<file path="src/rtl/ks_string_voice.sv">
// Karplus-Strong plucked-string voice.
// A pluck fills a circular delay buffer of L words with LFSR noise (LOAD),
// then each sample strobe reads one word, outputs it and writes back the
// two-tap average of it and the previous sample, optionally decayed (PLAY).
//
// Handshake: out_valid is a single-cycle qualifier for out. It is raised on
// the clk edge that samples an accepted sample_en (latency 1 clk) and there
// is no back-pressure; out holds its value until the next accepted sample
// or until the note stops, when it returns to 0.
module ks_string_voice #(
  parameter int WIDTH       = 8,
  parameter int ADDR_W      = 8,
  parameter int DECAY_SHIFT = 0
) (
  input  logic              clk,
  input  logic              rst_n,
  input  logic              sample_en,
  input  logic              pluck,
  input  logic              mute,
  input  logic [ADDR_W-1:0] len_m1,
  output logic [WIDTH-1:0]  out,
  output logic              out_valid,
  output logic              busy,
  output logic [1:0]        o_dbg_state
);

  localparam int MAX_DEPTH = 2 ** ADDR_W;

  typedef enum logic [1:0] {
    S_IDLE = 2'd0,
    S_LOAD = 2'd1,
    S_PLAY = 2'd2
  } state_t;

  state_t                    r_state;
  state_t                    w_next;

  logic [ADDR_W-1:0]         r_lm1;    // loop length minus one, never below 1
  logic [ADDR_W-1:0]         r_idx;    // write index during LOAD
  logic [ADDR_W-1:0]         r_rd;     // read/write-back pointer during PLAY
  logic signed [WIDTH-1:0]   r_prev;
  logic [15:0]               r_lfsr;
  logic [WIDTH-1:0]          r_out;
  logic                      r_valid;
  logic [WIDTH-1:0]          r_buf [0:MAX_DEPTH-1];

  logic                      w_accept;
  logic                      w_load;
  logic                      w_step;
  logic [ADDR_W-1:0]         w_len_lm1;
  logic [15:0]               w_lfsr_next;
  logic signed [WIDTH-1:0]   w_x;
  logic signed [WIDTH:0]     w_sum;
  logic signed [WIDTH-1:0]   w_a;
  logic signed [WIDTH-1:0]   w_dec;
  logic                      w_we;
  logic [ADDR_W-1:0]         w_waddr;
  logic [WIDTH-1:0]          w_wdata;

  // Loop length of 1 would make the filter degenerate, so clamp to 2.
  assign w_len_lm1   = (len_m1 == '0) ? ADDR_W'(1) : len_m1;
  assign w_lfsr_next = {r_lfsr[14:0], r_lfsr[15] ^ r_lfsr[13] ^ r_lfsr[12] ^ r_lfsr[10]};

  // Averaging filter: sum in WIDTH+1 bits so it cannot wrap, then halve.
  assign w_x   = r_buf[r_rd];
  assign w_sum = $signed({w_x[WIDTH-1], w_x}) + $signed({r_prev[WIDTH-1], r_prev});
  assign w_a   = WIDTH'(w_sum >>> 1);

  generate
    if (DECAY_SHIFT > 0) begin : g_decay
      assign w_dec = w_a - (w_a >>> DECAY_SHIFT);
    end else begin : g_no_decay
      assign w_dec = w_a;
    end
  endgenerate

  // Single write port shared by the noise fill and the filter write-back.
  assign w_we    = w_load | w_step;
  assign w_waddr = w_load ? r_idx : r_rd;
  assign w_wdata = w_load ? r_lfsr[WIDTH-1:0] : w_dec;

  assign out         = r_out;
  assign out_valid   = r_valid;
  assign busy        = (r_state == S_LOAD);
  assign o_dbg_state = r_state;

  // FSM state register.
  always_ff @(posedge clk or negedge rst_n) begin
    if (!rst_n) r_state <= S_IDLE;
    else        r_state <= w_next;
  end

  // FSM next state: mute overrides everything, pluck is deaf during LOAD.
  always_comb begin
    w_next = r_state;
    if (mute) begin
      w_next = S_IDLE;
    end else begin
      case (r_state)
        S_IDLE:  if (pluck) w_next = S_LOAD;
        S_LOAD:  if (r_idx == r_lm1) w_next = S_PLAY;
        S_PLAY:  if (pluck) w_next = S_LOAD;
        default: w_next = S_IDLE;
      endcase
    end
  end

  // FSM outputs: control strobes for the datapath; pluck beats sample_en.
  always_comb begin
    w_accept = 1'b0;
    w_load   = 1'b0;
    w_step   = 1'b0;
    if (!mute) begin
      w_accept = pluck && (r_state != S_LOAD);
      w_load   = (r_state == S_LOAD);
      w_step   = sample_en && !pluck && (r_state == S_PLAY);
    end
  end

  // Datapath registers: note setup, noise fill, playback and output.
  always_ff @(posedge clk or negedge rst_n) begin
    if (!rst_n) begin
      r_lm1   <= ADDR_W'(1);
      r_idx   <= '0;
      r_rd    <= '0;
      r_prev  <= '0;
      r_lfsr  <= 16'hACE1;
      r_out   <= '0;
      r_valid <= 1'b0;
    end else begin
      r_valid <= w_step;
      if (w_accept) begin
        r_lm1  <= w_len_lm1;
        r_idx  <= '0;
        r_rd   <= '0;
        r_prev <= '0;
      end
      if (w_load) begin
        r_lfsr <= w_lfsr_next;
        r_idx  <= r_idx + ADDR_W'(1);
        if (r_idx == r_lm1) r_rd <= '0;
      end
      if (w_step) begin
        r_out  <= w_x;
        r_prev <= w_x;
        r_rd   <= (r_rd == r_lm1) ? '0 : r_rd + ADDR_W'(1);
      end else if (w_next != S_PLAY) begin
        r_out <= '0;
      end
    end
  end

  // Delay buffer storage; contents survive reset.
  always_ff @(posedge clk) begin
    if (w_we) r_buf[w_waddr] <= w_wdata;
  end

endmodule
</file>
<file path="config.mk">
export PLATFORM = asap7
export DESIGN_NAME = ks_string_voice
export DESIGN_NICKNAME = d
export VERILOG_FILES = /design/src/rtl/ks_string_voice.sv
export SDC_FILE = /design/constraint.sdc
export NUM_CORES = 2
export LEC_CHECK = 0
export ABC_AREA = 1
export BUFFER_PORTS_ARGS = -buffer_cell BUFx4_ASAP7_75t_R
export CORE_MARGIN = 1.2
export CORE_UTILIZATION = 48
export CORNER = TC
export DETAILED_ROUTE_END_ITERATION = 10
export PLACE_DENSITY = 0.65
export SLEW_MARGIN = 20
export SYNTH_ARGS = -nofsm -noshare
export SYNTH_HDL_FRONTEND = slang
export SYNTH_SLANG_ARGS = --single-unit
</file>
<file path="constraint.sdc">
# times in ps, capacitances in fF
create_clock -name clk -period 1830 [get_ports clk]
set_input_delay 91.5 -clock clk [delete_from_list [all_inputs] [get_ports clk]]
set_output_delay 91.5 -clock clk [all_outputs]
set_load 2 [all_outputs]
</file>
; Word-level counts from Yosys, hierarchy flattened
; Memory sizes are Yosys's and may differ from the RTL's.
; Cells that the tools add are included.
[totals]
reg_bits = 59
mem_bits_rw = 2048
in_bits = 13
wordCells = 54
mem_count = 1
[mem_list]
columns = name, words, width, rd, rd_clocked_by_memory_dff, wr, line
row1 = r_buf, 256, 8, 1, 0, 1, 45  ; logic [WIDTH-1:0] r_buf [0:MAX_DEPTH-1];
[op_classes]
n_addsub = 3
n_eq_ne = 6
mux = 22
bitwise = 4
reduce_logical = 10
[op_table]
columns = operator, n
row1 = two-way mux 8 bit, 13
row2 = "adder 8 x 1 -> 8 bit, second input constant", 2
row3 = equality test 8 bit, 2
row4 = adder 8 x 8 -> 9 bit, 1
row5 = zero test 8 bit, 1
row6 = two-way mux 2 bit, 3
row7 = nonzero test 2 bit, 3
row8 = two-way mux 1 bit, 5
row9 = case mux 2 bit (2 select lines), 1
row10 = logical AND 1 bit, 3
row11 = bitwise XOR 1 bit, 3
row12 = "equality test 2 x 1 -> 1 bit, second input constant", 1
row13 = "equality test 2 bit, second input constant", 1
row14 = zero test 2 bit, 1
row15 = "!= test 2 x 1 -> 1 bit, second input constant", 1
row16 = "!= test 2 bit, second input constant", 1
row17 = OR reduction 2 bit, 1
row18 = zero test 1 bit, 1
row19 = bitwise OR 1 bit, 1

; Logic depth before layout (Yosys ltp)
[logic_depth]
ltp_word = 7
mapped_depth = 27
ltp_nobuf = 22

; Worst setup path before layout
; Ideal clock, no wire load.
[synth_path]
path_type = register to register
start = register r_rd[0]
end = memory r_buf[123][6]
t_arrival_ps = 612.6
t_required_ps = 1809.9
path_slack_ps = 1197.3
stages_incl_launch_ff = 22
path_buffers = 10
synth_period_minus_slack_ps = 632.7
cell_sequence = DFFASRHQNx1 -> BUFx6f -> BUFx6f -> BUFx3 -> BUFx3 -> BUFx2 -> BUFx2 -> BUFx2 -> BUFx2 -> AO21x1 -> AO21x1 -> AO21x1 -> AO32x1 -> OAI21x1 -> AOI21x1 -> AO22x1 -> INVx1 -> FAx1 -> AO21x1 -> BUFx2 -> BUFx2 -> AO21x1
[synth_via]
elab_chain_cells = 3
elab_cells_between_ends = 4
classes_between = add/sub (1) / mux (2) / memory (1)
[synth_rtl]
columns = element, line
row1 = start: declaration, 40  ; logic [ADDR_W-1:0] r_rd;
row2 = start signal: assignment, 146  ; r_rd <= (r_rd == r_lm1) ? '0 : r_rd + ADDR_W'(1);
row3 = memory (256 x 8 bit), --
row4 = adder 8 x 8 -> 9 bit, 66  ; assign w_sum = $signed({w_x[WIDTH-1], w_x}) + $signed({r_prev[WIDTH-1], r_prev});
row5 = two-way mux 8 bit, 80  ; assign w_wdata = w_load ? r_lfsr[WIDTH-1:0] : w_dec;
row6 = end: declaration, 45
; Several ways; a longest one is shown, not always the timed one.

; Worst setup path after layout
[layout_path]
start = register r_rd[0]
end = memory r_buf[108][7]
; The elaborated chain is that of the path after synthesis.

==> flow_summary.ini <==
[drt]
via_count = 102700
wl_m2_mm = 14.33
route.m4.wl_mm = 3.922
final_antenna_net_count = 0
wl_per_cell_um = 2.987
wl_m3_mm = 17.62
wirelength_mm = 36.50
viasPerCell = 8.406
drt-initial-drc-count = 1890
dr.pass1.iters = 4
drc_errors = 0

[finish]
design_area_um2 = 1550
antenna_cells = 0
final_common_cell = AO21x1
register_area_um2 = 619.6
drive_gt1_frac = 0.1462
final_cell_mix = AO21x1 (2170), DFFHQNx1 (2048), AOI21x1 (1471), NOR2x1 (1460), INVx1 (1006)
area_delta_synth_final_pct = 1.829
nNetsFinal = 11520
nFillCells = 15250
multi_input_area_um2 = 773.5

[critical_path]
rrSetupSlack_ps = 630
endpoint_kind = flop
critPathKind = flop to flop
crit_arrival_ps = 1315
crit_fanout = 100
startpoint_type = flop
ff2ff_path_depth = 27
required_ps = 1945

[yosys]
yosys-top-cells-area = DFFHQNx1 (39%), AO21x1 (12%), AOI21x1 (11%)
yosysTopAreaCell = DFFHQNx1
yosysWarnings = 1
syn_avg_cell_area_um2 = 0.1253
synth.top_cell.area_share = 0.3923
yosysSeqAreaShare = 0.4070
synth_cells = 12150
ys_seq_elements = 2107
yosysUniqueCellTypes = 38
mappedNetlistArea_um2 = 1522

[clock_tree]
clk_pin_slew_ps = 18
root_buffer = BUFx16f
clock_path_buffers = 4
numCtsBuffers = 119
numClockSinks = 2107
h-tree-depth = 3
insertion_delay_ps = 134
cts_tree = done

[sta]
fmax_mhz = 833.4
worstMarginPinSlew_ps = 320.2
drv_slew = 3
rsz0062_at_grt = false
min_period_ps = 1200
period_share = 0.6557
maxSlewHeadroom = -0.0006748
setup_tns_ps = 0
setup_viol = 0
fin_skew_ps = 23.27
hold_viol = 0

[global_routing]
grt.total_usage = 0.1225
grt_pass1_wl_mm = 53.84
grt.overflow.total = 0
grt_pass1_vias = 90900
grt_max_degree = 129

[placement]
portBuffers = 24
place_hpwl_mm = 21.56
gp_congestion = 0.5722
placed_area_um2 = 1478

[floorplanning]
fp-row-count = 208
core_area_um2 = 3160
initial_core_util = 0.4817
die-area_um2 = 3448
die_w_um = 58.72
die_h_um = 58.72
io_pins = 25

[pwr]
powerDensity_nw_per_um2 = 2138
p_leak_nw = 1594
ir_worst_vdd_v = 0.001553

[status]
status = finished, violations left
failed_checks = max-slew violations

[hold_path]
hold_class = input pin to flop
hold_depth = 4

[flow_run]
cap_violations = 0
==> kinds of logic after synthesis <==
family | after synthesis | share of synthesized area
AO/OA/AOI/OAI | 4670 | 0.3131
AND/OR/NAND/NOR | 3318 | 0.1923
flip-flops | 2107 | 0.4070
buffers and inverters | 2028 | 0.08489
XOR/XNOR | 23 | 0.002423
adder cells (fa/ha/maj) | 2 | 0.0002682
other | 1 | 0.00002873
==> worst max-delay path: stages, from the launching register on <==
cell and delay (ps):
DFFASRHQNx1 56, BUFx3 71, INVx13 41, BUFx24 52, BUFx24 29, BUFx10 79, AO21x1 49, AO21x1 26
AOI21x1 15, OAI21x1 16, AOI21x1 22, INVx1 23, NAND2x1 31, NAND2x1 23, AOI21x1 20, OAI21x1 24
NAND2x1 22, INVx1 18, NAND2x1 20, OAI21x1 15, AO21x1 27, NAND2x1 16, FAx1 20, OA21x2 31
INVx4 61, BUFx6f 56, BUFx24 41, AO21x1 41
==> timing repair <==
| action | in CTS | in global routing |
|---|---|---|
| resized for setup | 0 | 0 |
| hold buffers | 26 | 0 |
| endpoints found under the hold margin | 66 | 0 |
| setup buffers | 0 | 0 |
==> power breakdown <==
group / internal, mW / switching (mW)
Sequential: 1.42 / 0.0249
Combinational: 0.175 / 0.441
Clock: 0.751 / 0.496
==> final timing paths <==
path                                         from                 endpoint
hold / removal                          len_m1[3]     r_lm1[3]$_DFFE_PN0P_
min in group asynchronous                   rst_n       out[3]$_DFFE_PN0P_
setup reg to reg                r_rd[0]$_DFF_PN0_  r_buf[108][7]$_DFFE_PP_
max in group asynchronous                   rst_n        r_rd[2]$_DFF_PN0_
setup / recovery                r_rd[0]$_DFF_PN0_  r_buf[108][7]$_DFFE_PP_
hold reg to reg            r_lfsr[11]$_DFFE_PN1P_   r_lfsr[12]$_DFFE_PN0P_
==> stage by stage <==
step	power [mW]	hold slack [ps]	util	std cells	setup slack [ps]
6_report	3.314	28.64	0.4906	12220	630.1
5_1_grt	3.380	14.87	0.4906	12220	630.9
4_1_cts	3.297	2.184	0.4885	12200	729.4
3_5_place_dp	2.086	56.66	0.4676	11960	736.1
3_3_place_gp	2.076	55.76	0.4668	11960	736.4
2_1_floorplan	2.055	54.68	-	12210	1197
==> cell type report <==
cell class                      count  area share
Multi-Input combinational cell   8013      0.4990
Sequential cell                  2107      0.3997
Clock buffer                      185     0.03979
Inverter                         1013     0.02889
Timing Repair Buffer              188     0.01774
Tap cell                          626     0.01178
Tie cell                           59    0.001665
Clock inverter                     26    0.001467
==> sequential cells by signal, summed over array words and instances, names as in the netlist <==
| name | count |
|---|---|
| r_prev | 8 |
| r_lfsr | 16 |
| r_idx | 8 |
| r_rd | 8 |
| r_buf | 2048 |
| r_lm1 | 8 |
| out | 8 |
| o_dbg_state | 2 |
| out_valid | 1 |
==> synth_stat cells, drive strengths merged <==
cell       instances
NOR2            1461
XNOR2              1
XOR2              22
OR3               27
OAI21            518
OR5                3
AOI211             2
AND3             289
AO221              5
NAND3             18
OR4               46
AOI21           1471
OA21             430
INV             1013
AO22              22
FA                 2
BUF             1015
DFFASRHQN         59
AND2             830
NAND2            640
AO32              16
TIEHI              1
OAI22             11
DFFHQN          2048
AOI22             21
NOR3               4
AO21            2173
OA211              1
==> routing by layer <==
layer | vias to the layer above | part of all wire | GRT usage
M4 | 393 | 0.11 | 0.02683
M3 | 5898 | 0.48 | 0.2512
M5 | 10 | 0.016 | 0.01400
M2 | 58040 | 0.39 | 0.3018
M6 | 6 | 0.00044 | 0.0004080
M1 | 38360 | - | -
M7 | - | 0.00055 | 0.0005711
Power figures use the tool's default switching activity.
